<file path="config.mk">
export PLATFORM = asap7
export DESIGN_NAME = mips_run_ctrl
export DESIGN_NICKNAME = d
export VERILOG_FILES = /design/src/rtl/mips_run_ctrl.sv
export SDC_FILE = /design/constraint.sdc
export NUM_CORES = 1
export LEC_CHECK = 0
export BUFFER_PORTS_ARGS = -buffer_cell BUFx2_ASAP7_75t_R
export CORE_MARGIN = 0.5
export CORE_UTILIZATION = 36
export CORNER = BC
export DETAILED_ROUTE_END_ITERATION = 10
export GPL_ROUTABILITY_DRIVEN = 0
export GPL_TIMING_DRIVEN = 0
export HOLD_SLACK_MARGIN = 10.0
export MAX_ROUTING_LAYER = M5
export PLACE_DENSITY_LB_ADDON = 0.15
export SETUP_SLACK_MARGIN = 5.0
export SLEW_MARGIN = 20
export SYNTH_ARGS = -nofsm -noshare
export SYNTH_HDL_FRONTEND = slang
export SYNTH_SLANG_ARGS = --single-unit
</file>
<file path="constraint.sdc">
# times in ps, capacitances in fF
create_clock -name clk -period 535 [get_ports clk]
set_clock_uncertainty 15 [all_clocks]
set_input_delay 107 -clock clk [delete_from_list [all_inputs] [get_ports clk]]
set_output_delay 107 -clock clk [all_outputs]
set_load 10 [all_outputs]
</file>
<file path="src/rtl/mips_run_ctrl.sv">
// mips_run_ctrl -- run controller for the MIPS cores.
// Holds the cores in reset for RESET_CYCLES after start, then lets them run.
// It counts RUN cycles and retired instructions, and flags a core as halted
// when that core retires the same PC HALT_REPEAT times in a row. The run ends
// in DONE when every core has halted, or in TIMEOUT after MAX_CYCLES.
// Optional build macro: RUN_CTRL_STEP_EN adds the step_mode/step inputs for
// single-step execution.
module mips_run_ctrl #(
    parameter int NUM_CORES    = 1,
    parameter int PC_W         = 32,
    parameter int CNT_W        = 32,
    parameter int RESET_CYCLES = 4,
    parameter int MAX_CYCLES   = 1000,
    parameter int HALT_REPEAT  = 3
) (
    input  logic                      clk,
    input  logic                      reset,
    input  logic                      start,
    input  logic [NUM_CORES*PC_W-1:0] pc_i,
    input  logic [NUM_CORES-1:0]      instr_valid_i,
`ifdef RUN_CTRL_STEP_EN
    input  logic                      step_mode,
    input  logic                      step,
`endif
    output logic                      cpu_reset_o,
    output logic [NUM_CORES-1:0]      cpu_en_o,
    output logic [NUM_CORES-1:0]      halted_o,
    output logic [CNT_W-1:0]          cycle_cnt_o,
    output logic [CNT_W-1:0]          instr_cnt_o,
    output logic [2:0]                state_o,
    output logic                      done_o,
    output logic                      timeout_o
);

    typedef enum logic [2:0] {
        S_IDLE    = 3'd0,
        S_RST     = 3'd1,
        S_RUN     = 3'd2,
        S_DONE    = 3'd3,
        S_TIMEOUT = 3'd4
    } state_e;

    localparam int RC_W  = (RESET_CYCLES > 1) ? $clog2(RESET_CYCLES) : 1;
    localparam int REP_W = $clog2(HALT_REPEAT + 1);

    localparam logic [RC_W-1:0]  RST_LAST = RC_W'(RESET_CYCLES - 1);
    localparam logic [CNT_W-1:0] CYC_LAST = CNT_W'(MAX_CYCLES - 1);
    localparam logic [REP_W-1:0] REP_MAX  = REP_W'(HALT_REPEAT);

    state_e               state_q, state_d;
    logic [RC_W-1:0]      rst_cnt_q, rst_cnt_d;
    logic [CNT_W-1:0]     cycle_cnt_q;
    logic [CNT_W-1:0]     instr_cnt_q;
    logic [NUM_CORES-1:0] halted_q;

    // Per-core halt tracker: last retired PC, repeat count, and whether any PC was seen yet.
    logic [PC_W-1:0]      last_pc_q [NUM_CORES];
    logic [REP_W-1:0]     rep_q     [NUM_CORES];
    logic [NUM_CORES-1:0] seen_q;

    logic                 run_tick;   // this RUN cycle counts as an execution cycle
    logic                 enter_rst;  // a new run starts at this edge
    logic                 cyc_inc;    // cycle counter advances at this edge
    logic [3:0]           retire_cnt;
    logic [CNT_W:0]       instr_sum;

`ifdef RUN_CTRL_STEP_EN
    assign run_tick = ~step_mode | step;
`else
    assign run_tick = 1'b1;
`endif

    // State register and reset-phase counter.
    // NOTE: sequential state uses non-blocking (<=) so every flop samples pre-edge values.
    always_ff @(posedge clk) begin
        if (!reset) begin
            state_q   <= S_IDLE;
            rst_cnt_q <= '0;
        end else begin
            state_q   <= state_d;
            rst_cnt_q <= rst_cnt_d;
        end
    end

    // Next-state logic and state-decoded outputs.
    // NOTE: every signal gets a default first so no path leaves one unassigned (no latches).
    always_comb begin
        state_d     = state_q;
        rst_cnt_d   = '0;
        cpu_reset_o = 1'b1;
        cpu_en_o    = '0;
        done_o      = 1'b0;
        timeout_o   = 1'b0;
        enter_rst   = 1'b0;
        cyc_inc     = 1'b0;
        case (state_q)
            S_IDLE: begin
                if (start) begin
                    state_d   = S_RST;
                    enter_rst = 1'b1;
                end
            end
            S_RST: begin
                if (rst_cnt_q == RST_LAST) begin
                    state_d = S_RUN;
                end else begin
                    rst_cnt_d = rst_cnt_q + RC_W'(1);
                end
            end
            S_RUN: begin
                cpu_reset_o = 1'b0;
                cpu_en_o    = run_tick ? ~halted_q : '0;
                // All cores halted wins over timeout and freezes the counters.
                if (&halted_q) begin
                    state_d = S_DONE;
                end else if (run_tick) begin
                    cyc_inc = 1'b1;
                    if (cycle_cnt_q == CYC_LAST) begin
                        state_d = S_TIMEOUT;
                    end
                end
            end
            S_DONE, S_TIMEOUT: begin
                cpu_reset_o = 1'b0;
                done_o      = (state_q == S_DONE);
                timeout_o   = (state_q == S_TIMEOUT);
                if (start) begin
                    state_d   = S_RST;
                    enter_rst = 1'b1;
                end
            end
            default: begin
                state_d = S_IDLE;
            end
        endcase
    end

    // Count instructions retired this cycle by enabled cores; saturate the running total.
    always_comb begin
        retire_cnt = '0;
        for (int k = 0; k < NUM_CORES; k++) begin
            retire_cnt = retire_cnt + {3'b000, instr_valid_i[k] & cpu_en_o[k]};
        end
        instr_sum = {1'b0, instr_cnt_q} + (CNT_W + 1)'(retire_cnt);
    end

    // Counters, halt flags and per-core PC trackers.
    // NOTE: the tracker arrays are a handful of flops, not a RAM, so they are cleared by reset
    // like any other state; a stale seen_q or rep_q would mark a core halted too early.
    always_ff @(posedge clk) begin
        if (!reset || enter_rst) begin
            cycle_cnt_q <= '0;
            instr_cnt_q <= '0;
            halted_q    <= '0;
            seen_q      <= '0;
            for (int k = 0; k < NUM_CORES; k++) begin
                last_pc_q[k] <= '0;
                rep_q[k]     <= '0;
            end
        end else begin
            if (cyc_inc) begin
                cycle_cnt_q <= cycle_cnt_q + CNT_W'(1);
            end
            instr_cnt_q <= instr_sum[CNT_W] ? '1 : instr_sum[CNT_W-1:0];
            for (int k = 0; k < NUM_CORES; k++) begin
                if (instr_valid_i[k] && cpu_en_o[k]) begin
                    if (!seen_q[k] || (pc_i[k*PC_W +: PC_W] != last_pc_q[k])) begin
                        seen_q[k]    <= 1'b1;
                        last_pc_q[k] <= pc_i[k*PC_W +: PC_W];
                        rep_q[k]     <= REP_W'(1);
                    end else if (rep_q[k] != REP_MAX) begin
                        rep_q[k] <= rep_q[k] + REP_W'(1);
                        if (rep_q[k] == REP_MAX - REP_W'(1)) begin
                            halted_q[k] <= 1'b1;
                        end
                    end
                end
            end
        end
    end

    assign halted_o    = halted_q;
    assign cycle_cnt_o = cycle_cnt_q;
    assign instr_cnt_o = instr_cnt_q;
    assign state_o     = state_q;

endmodule

</file>
==> run_results.csv, run 1 <==
group,metric,value,unit
outcome,status,"completed",
routing,dr.pass1.iters,4,
cts,ctsLongestPathBuffers,2,
setup_path,cp_top_family,"buffers and inverters",
logic_synthesis,netlist_area,79.4,um2
cts,cts_tree,"built",
placed_design,place_ws,201,ps
routing,drt_iter0_markers,129,
setup_path,cp-end-kind,"primary output",
setup_path,path_class,"flop to primary output",
cts,worst_setup_hold_path_clk_slew,23,ps
power,total_power_consumption_of_the_routed_design,0.594,mW
timing,final_max_slew_viol_count,0,
die,placementRows,54,
logic_synthesis,synth-main-ff-cell,"DFFHQNx1_ASAP7_75t_R",
logic_synthesis,yosys.cell_count.top_type,"INVx1_ASAP7_75t_R",
placed_design,place.port_buffers,107,
setup_path,crit_path_start_kind,"flop",
cells_and_area,cell_count_final_fillers_out,848,
run,cap_violations,0,
routing,routed_via_density,6.82,
timing,min_period,330,ps
power,power.ir.vdd_worst,0.00150,V
global_routing,pin_count_of_the_biggest_net_entering_global_routing,17,
global_routing,globalRouteTotalUtil,0.107,
cells_and_area,diodes,0,
routing,via_count,5787,
timing,grt_setup_unrepaired,"no",
power,static_power_due_to_leakage,59.3,nW
placed_design,hpwl,1.29,mm
logic_synthesis,seq_area_frac_synth,0.385,
timing,max-slew-margin-rel,0.810,
timing,max_clock_freq,3030,MHz
die,core-area,216,um2
power,p_per_area,6430,nW/um2
cells_and_area,final_design_area_no_fill,92.3,um2
cts,cts-resized-gates,0,
min_path,hold_path.class,"flop to flop",
logic_synthesis,ys.warnings.count,1,
timing,count_of_endpoints_failing_hold_in_the_final_timing_report,0,
logic_synthesis,asyncSetResetFlopFracSynth,0,
cells_and_area,area.growth.synth_to_final,16.1,%
cts,ctsHoldBuffers,0,
die,die_h,15.9,um
logic_synthesis,yosysTopAreaCellShare,0.385,
cts,clockRootBuffer,"BUFx4_ASAP7_75t_R",
die,die_x_extent,15.9,um
setup_path,worstPathBufferInverterCount,2,
global_routing,global_route_wire_length_before_repair,2.66,mm
setup_path,cp.arrival,208,ps
cells_and_area,final_core_utilization,0.428,
logic_synthesis,synthTopCellsByArea,"DFFHQNx1_ASAP7_75t_R 39%, XNOR2x2_ASAP7_75t_R 9.5%, AO22x1_ASAP7_75t_R 6.6%",
cts,clk-insertion-delay-late,50,ps
logic_synthesis,postSynthRegisterBits,105,
logic_synthesis,synth_top_area_cell,"DFFHQNx1_ASAP7_75t_R",
cts,post_cts_setup_bufs,0,
routing,antenna_left,0,
timing,max_slew.worst_pin.slew,60.7,ps
global_routing,grt_pass1_vias,5698,
logic_synthesis,synth_cells,617,
die,start_util,0.368,
die,ios,108,
placed_design,numPlacedInstances,832,
routing,post-route-drc-count,0,
timing,postLayoutSetupSlackWorst,205,ps
timing,period_utilization,0.617,
timing,setup_tns,0,ps
setup_path,worstPathCellList,"NAND2x1, OR3x1, INVx1, BUFx2",
timing,setup_violations,0,
setup_path,cpMaxStageDelayCell,"DFFHQNx1_ASAP7_75t_R",
cts,cts_num_sinks,105,
cells_and_area,nets,771,
setup_path,cp_slowest_stage_delay,54,ps
routing,totalWireLength,1.66,mm
cells_and_area,final_layout_size_suffix_gt1_frac,0.361,
logic_synthesis,synthesis.area_per_instance,0.129,um2
timing,timing.hold.ws,26.1,ps
cells_and_area,nFillCells,1128,
cts,cts_made_buffers,9,
setup_path,cp_data_required_time,413,ps
global_routing,globalRoute.totalOverflow,0,
logic_synthesis,post_synth_most_frequent_cells,"109 x INVx1_ASAP7_75t_R, 105 x DFFHQNx1_ASAP7_75t_R, 47 x XNOR2x2_ASAP7_75t_R",
logic_synthesis,synthesis.nets,653,
die,die-area,251,um2
routing,avgRoutedWirePerCell,1.96,um
cts,clock_tree.htree_level_count,3,
logic_synthesis,netlist-cell-type-count,33,
placed_design,dpl-instance-area,90.4,um2
setup_path,worst_path_max_fanout,6,
-- registers in the layout (all words and copies together), names as in the netlist --
| name | count |
|---|---|
| cycle_cnt_o | 32 |
| halted_o | 1 |
| instr_cnt_o | 32 |
| last_pc_q | 32 |
| rep_q | 2 |
| rst_cnt_q | 2 |
| seen_q | 1 |
| state_o | 3 |
-- worst register-to-register path, delay by kind of cell, from the launching register on --
kind	cells	stage delay, ps
and+or+nand+nor	4	150
DFF	1	53
buffers and inverters	1	35
AOI/OAI and AO/OA	1	23
-- final cells by class --
cell class / count / area, um2 / share of cell area
Inverter: 110 / 4.91 / 0.0533
Tap cell: 108 / 3.15 / 0.0341
Clock buffer: 14 / 1.65 / 0.0179
Timing Repair Buffer: 107 / 7.80 / 0.0845
Clock inverter: 2 / 0.219 / 0.00237
Multi-Input combinational cell: 380 / 42.1 / 0.457
Sequential cell: 105 / 30.6 / 0.332
Buffer: 22 / 1.78 / 0.0193
-- report_power, final --
group	leakage (nW)	switching, mW	internal (mW)	total, mW
clock network	1.49	0.103	0.0783	0.181
registers	17.3	0.00534	0.303	0.308
logic	40.5	0.0641	0.0401	0.104
-- path summary, 6_finish.rpt --
| path | start | end | slack, ps | depth (start not counted) |
|---|---|---|---|---|
| min reg2reg | seen_q$_SDFFE_PP0P_ | seen_q$_SDFFE_PP0P_ | 26 | 1 |
| min | seen_q$_SDFFE_PP0P_ | seen_q$_SDFFE_PP0P_ | 26 | 1 |
| max reg2reg | instr_cnt_o[24]$_SDFF_PP0_ | instr_cnt_o[17]$_SDFF_PP0_ | 251 | 6 |
| max | state_o[0]$_SDFFE_PN0P_ | cpu_en_o | 205 | 4 |
-- routing by layer --
metal,vias up,global-route usage,wire length [um]
M1,2352,-,-
M2,3091,0.193,700
M3,271,0.159,783
M4,73,0.0208,117
M5,0,0.0280,63
M6,0,-,0
M7,-,-,0
-- layout by cell type, fill, tap and decap left out, drive strengths merged --
cell type,n
OR5,18
AO222,1
OA211,6
AO32,1
AND5,2
OR4,45
OAI22,3
OA21,23
AO221,2
NAND3,1
NOR2,14
XNOR2,51
AOI21,7
XOR2,5
AO22,40
BUF,143
OAI21,9
OR2,14
DFFHQN,105
NAND2,23
OR3,40
AO21,14
INV,112
AND4,6
AND3,29
NOR3,2
AND2,24
-- kinds of logic (layout without fill, tap and decap cells) --
family | count (synthesis) | in the layout | synth area share
flops | 105 | 105 | 0.385
buf+inv | 132 | 255 | 0.0842
xor+xnor | 56 | 56 | 0.114
simple gates | 218 | 218 | 0.260
compound gates | 106 | 106 | 0.156
Power figures use the tool's default switching activity.
==> run 2, diff against run 1 <==
ABC_AREA = 1   (was unset)
clock period = 274 ps   (was 535 ps; I/O delays follow)
==> run_results.csv, run 2 <==
group,metric,value,unit
logic_synthesis,synthTopCellsByArea,"DFFHQNx1_ASAP7_75t_R 29%, XOR2x2_ASAP7_75t_R 8.6%, NOR2x1_ASAP7_75t_R 7.5%",
timing,grt_setup_unrepaired,"no",
timing,max_clock_freq,3980,MHz
routing,antenna_left,0,
setup_path,cp-end-kind,"flop",
min_path,hold_path.class,"input port to flop",
timing,max-slew-margin-rel,0.725,
routing,post-route-drc-count,0,
cells_and_area,layout.cells.most_common,"BUFx2_ASAP7_75t_R",
power,static_power_due_to_leakage,76.1,nW
placed_design,hpwl,1.68,mm
logic_synthesis,netlist-cell-type-count,40,
setup_path,cpMaxStageDelayCell,"DFFHQNx2_ASAP7_75t_R",
cts,ctsLongestPathBuffers,2,
logic_synthesis,asyncSetResetFlopFracSynth,0,
die,placementRows,62,
routing,via_count,7100,
cells_and_area,nFillCells,1568,
cells_and_area,final_layout_size_suffix_gt1_frac,0.345,
power,swShare,0.361,
logic_synthesis,yosys.cell_count.top_type,"INVx1_ASAP7_75t_R",
setup_path,cp_data_required_time,298,ps
cells_and_area,layout.cells.most_common_list,"149 x BUFx2_ASAP7_75t_R, 146 x INVx1_ASAP7_75t_R, 103 x DFFHQNx1_ASAP7_75t_R",
power,power.clock.fraction,0.233,
placed_design,place.port_buffers,106,
cts,clock_tree.htree_level_count,3,
setup_path,cp_slowest_stage_delay,56,ps
cells_and_area,final_design_area_no_fill,120,um2
timing,min_period,251,ps
die,core-area,284,um2
power,p_per_area,12200,nW/um2
logic_synthesis,ys.warnings.count,1,
cts,cts_made_buffers,9,
run,cap_violations,0,
power,power.net_switching,0.532,mW
die,ios,108,
cts,cts_num_sinks,105,
die,start_util,0.369,
logic_synthesis,synth-main-ff-cell,"DFFHQNx1_ASAP7_75t_R",
logic_synthesis,synthesis.area_per_instance,0.125,um2
logic_synthesis,synth_cells,839,
global_routing,globalRouteTotalUtil,0.106,
routing,dr.pass1.iters,4,
die,die_x_extent,18.0,um
setup_path,worstPathCellList,"INVx3, NOR2x1, AO21x1, AO21x1, BUFx6f, INVx3, NAND3x2, BUFx3, OAI22x1",
global_routing,grt_pass1_vias,6726,
timing,count_of_endpoints_failing_hold_in_the_final_timing_report,0,
global_routing,globalRoute.totalOverflow,0,
logic_synthesis,yosysTopAreaCellShare,0.293,
cts,cts_tree,"built",
die,die_h,18.0,um
outcome,status,"completed",
timing,final_max_slew_viol_count,0,
logic_synthesis,synthesis.nets,875,
setup_path,crit_path_start_kind,"flop",
logic_synthesis,postSynthRegisterBits,105,
cells_and_area,nets,1029,
power,combinational_group_share_of_total_power,0.329,
power,power.ir.vdd_worst,0.00341,V
setup_path,worst_path_max_fanout,10,
power,cell_internal_pwr,0.939,mW
cells_and_area,area.growth.synth_to_final,15.1,%
global_routing,global_route_wire_length_before_repair,3.31,mm
global_routing,pin_count_of_the_biggest_net_entering_global_routing,17,
cts,clockRootBuffer,"BUFx4_ASAP7_75t_R",
routing,avgRoutedWirePerCell,1.87,um
cells_and_area,final_core_utilization,0.424,
logic_synthesis,synth_top_area_cell,"DFFHQNx1_ASAP7_75t_R",
logic_synthesis,post_synth_most_frequent_cells,"146 x INVx1_ASAP7_75t_R, 105 x DFFHQNx1_ASAP7_75t_R, 90 x NOR2x1_ASAP7_75t_R",
timing,period_utilization,0.916,
logic_synthesis,seq_area_frac_synth,0.293,
cts,worst_setup_hold_path_clk_slew,24,ps
setup_path,cp.arrival,275,ps
timing,setup_violations,0,
setup_path,path_class,"flop to flop",
placed_design,dpl-instance-area,116,um2
routing,drt_iter0_markers,92,
routing,totalWireLength,2.10,mm
die,die-area,326,um2
timing,setup_tns,0,ps
power,seq_power_share,0.438,
cts,clk-insertion-delay-late,53,ps
timing,max_slew.worst_pin.slew,88.0,ps
logic_synthesis,netlist_area,105,um2
routing,routed_via_density,6.33,
cells_and_area,diodes,0,
## run 2: logic make-up (layout without fill, tap and decap cells)
kind of cell    after synthesis  after routing  synth area share
compound gates              143            143             0.170
xor+xnor                     83             83             0.127
buf+inv                     189            348             0.102
flops                       105            105             0.293
simple gates                319            319             0.308
## run 2: timing repair
action                                  4_1_cts  5_1_grt
hold buffers                                 36        0
gates resized for setup                       3        0
setup buffers                                 2        0
endpoints found under the setup margin        1        0
hold endpoints to repair                     37        0
## run 2: final timing paths
kind / slack, ps / start / depth (start not counted) / to
max reg2reg: 23 / state_o[2]$_SDFFE_PN0P_ / 9 / last_pc_q[0][10]$_SDFFCE_PN0P_
min: 14 / pc_i[19] / 4 / last_pc_q[0][19]$_SDFFCE_PN0P_
min reg2reg: 22 / last_pc_q[0][12]$_SDFFCE_PN0P_ / 1 / last_pc_q[0][12]$_SDFFCE_PN0P_
max: 23 / state_o[2]$_SDFFE_PN0P_ / 9 / last_pc_q[0][10]$_SDFFCE_PN0P_
## run 2: power by group through the flow
stage	clock, mW	combinational (mW)	sequential [mW]
CTS	0.351	0.490	0.645
finish	0.343	0.484	0.645
detailed placement	0	0.474	0.669
global route	0.365	0.505	0.647
floorplan	0	0.400	0.666
global placement	0	0.474	0.669
## run 2: layout make-up
cell class,instances,area (um2),area share
buffer,32,3.54,0.0294
sequential,105,30.6,0.254
multi-input combinational,545,63.3,0.526
inverter,156,7.06,0.0586
tap,124,3.62,0.0300
timing repair buffer,144,10.5,0.0875
clock buffer,13,1.46,0.0121
clock inverter,3,0.262,0.00218
## run 2: stage by stage
stage          std cells  hold WS [ps]  setup WS [ps]  total power, mW
2_1_floorplan        839          20.7           30.4             1.07
3_3_place_gp        1069          21.3           11.9             1.14
3_5_place_dp        1069          21.9           12.0             1.14
4_1_cts             1122          11.5           21.0             1.49
5_1_grt             1122          10.8           13.3             1.52
6_report            1122          14.0           22.9             1.47
## run 2: layer usage
layer | track usage | vias to the layer above | wire length (um)
M7 | - | - | 0
M6 | - | 0 | 0
M5 | 0.0173 | 0 | 51
M4 | 0.0213 | 66 | 92
M3 | 0.166 | 227 | 1020
M2 | 0.192 | 3826 | 940
M1 | - | 2981 | -
## run 2: critical path, delay by kind of cell, from the launching register on
family / cells / cell delay [ps]
buffers and inverters: 4 / 72
AO/OA/AOI/OAI: 3 / 60
flip-flops: 1 / 56
AND/OR/NAND/NOR: 2 / 27
==> run 3, diff against run 2 <==
CTS_BUF_LIST = BUFx2_ASAP7_75t_R   (was unset)
==> run_results.csv, run 3 (synthesis gave the netlist of run 2 again) <==
group,metric,value,unit
cts,worst_setup_hold_path_clk_slew,37,ps
routing,via_count,7172,
cts,cts_num_sinks,105,
timing,count_of_endpoints_failing_hold_in_the_final_timing_report,0,
cells_and_area,nFillCells,1571,
cts,cts_made_buffers,9,
die,die-area,326,um2
routing,routed_via_density,6.27,
die,die_x_extent,18.0,um
cts,ctsLongestPathBuffers,2,
timing,max_slew.worst_pin.slew,88.5,ps
timing,max-slew-margin-rel,0.723,
global_routing,pin_count_of_the_biggest_net_entering_global_routing,17,
routing,totalWireLength,2.13,mm
cells_and_area,area.growth.synth_to_final,16.1,%
placed_design,hpwl,1.68,mm
cts,cts_tree,"built",
cells_and_area,seqCellArea,30.7,um2
die,ios,108,
global_routing,grt_pass1_vias,6827,
timing,max_clock_freq,3900,MHz
timing,setup_violations,0,
cells_and_area,layout.cells.most_common_list,"175 x BUFx2_ASAP7_75t_R, 146 x INVx1_ASAP7_75t_R, 102 x DFFHQNx1_ASAP7_75t_R",
routing,avgRoutedWirePerCell,1.86,um
setup_path,cp-end-kind,"primary output",
min_path,hold_path.class,"input port to flop",
power,power.ir.vdd_worst,0.00356,V
timing,setup_tns,0,ps
cells_and_area,layout.cells.most_common,"BUFx2_ASAP7_75t_R",
setup_path,worstSetupStartpoint,"state_o[2]$_SDFFE_PN0P_",
setup_path,worst_path_max_fanout,4,
setup_path,rr_startpoint,"state_o[2]$_SDFFE_PN0P_",
timing,period_utilization,0.937,
min_path,worstHoldStart,"pc_i[25]",
cells_and_area,nets,1050,
global_routing,globalRoute.totalOverflow,0,
global_routing,globalRouteTotalUtil,0.107,
placed_design,place.port_buffers,106,
routing,post-route-drc-count,0,
cells_and_area,final_core_utilization,0.428,
global_routing,global_route_wire_length_before_repair,3.34,mm
timing,final_max_slew_viol_count,0,
cells_and_area,cell_count_final_fillers_out,1143,
setup_path,cp_data_required_time,204,ps
routing,drt_iter0_markers,106,
die,core-area,284,um2
cts,clockRootBuffer,"BUFx2_ASAP7_75t_R",
die,start_util,0.369,
cells_and_area,diodes,0,
cells_and_area,final_layout_size_suffix_gt1_frac,0.359,
cells_and_area,multiInputGateArea,63.3,um2
power,p_per_area,11700,nW/um2
cts,clock_tree.htree_level_count,3,
die,die_h,18.0,um
setup_path,crit_path_start_kind,"flop",
power,static_power_due_to_leakage,76.7,nW
setup_path,cp.arrival,187,ps
placed_design,numPlacedInstances,1069,
outcome,status,"completed",
routing,antenna_left,0,
routing,dr.pass1.iters,4,
setup_path,path_class,"flop to primary output",
die,placementRows,62,
timing,min_period,257,ps
timing,grt_setup_unrepaired,"no",
run,cap_violations,0,
cts,clk-insertion-delay-late,56,ps
## run 3: changes by cell type in the layout (fill, tap and decap cells not counted), moves of 2 or more
cell                change
BUFx2_ASAP7_75t_R      +26
BUFx4_ASAP7_75t_R       -9
BUFx4f_ASAP7_75t_R      -2
INVx2_ASAP7_75t_R       +3
BUFx3_ASAP7_75t_R       +4
## run 3: metal layers
metal / GRT usage / routed length, um / up-vias
M5: 0.0177 / 54 / 0
M6: - / 0 / 0
M2: 0.192 / 938 / 3853
M1: - / - / 3023
M4: 0.0217 / 97 / 68
M3: 0.169 / 1040 / 228
M7: - / 0 / -
## run 3: path summary, 6_finish.rpt
path                                    end  slack [ps]  cells past startpoint
min reg2reg  last_pc_q[0][12]$_SDFFCE_PN0P_          23                      1
min          last_pc_q[0][25]$_SDFFCE_PN0P_          15                      4
max                             cpu_reset_o          17                      5
max reg2reg  last_pc_q[0][10]$_SDFFCE_PN0P_          19                     10
## run 3: power by group
group | internal [mW] | switching (mW)
logic | 0.202 | 0.304
registers | 0.619 | 0.0228
clock network | 0.0617 | 0.210
total | 0.883 | 0.537
## run 3: critical path: stages, from the launching register on
cell                  delay, ps
DFFHQNx2_ASAP7_75t_R         49
BUFx3_ASAP7_75t_R            18
INVx3_ASAP7_75t_R             8
AND3x1_ASAP7_75t_R           21
NOR2x1_ASAP7_75t_R            8
BUFx2_ASAP7_75t_R            26
## run 3: final cells by class
type / count / share of cell area
tap: 124 / 0.0298
buffer: 32 / 0.0292
multi-input combinational: 545 / 0.521
timing repair buffer: 165 / 0.0998
sequential: 105 / 0.252
clock buffer: 10 / 0.00600
clock inverter: 6 / 0.00360
inverter: 156 / 0.0581
## run 3: timing repair
item / in CTS / in global routing
hold endpoints to repair: 37 / 6
hold buffers: 47 / 6
endpoints found under the setup margin: 1 / 21
setup buffers: 5 / 1
gates cloned: 0 / 0
resized for setup: 4 / 0
## run 3: through the flow
step	hold slack (ps)	total power, mW	worst slack (ps)	area, um2
6_report	15.1	1.42	17.3	121
5_1_grt	10.5	1.47	6.86	121
4_1_cts	10.8	1.43	6.89	121
3_5_place_dp	21.9	1.14	12.0	116
3_3_place_gp	21.3	1.14	11.9	116
2_1_floorplan	20.7	1.07	30.4	105
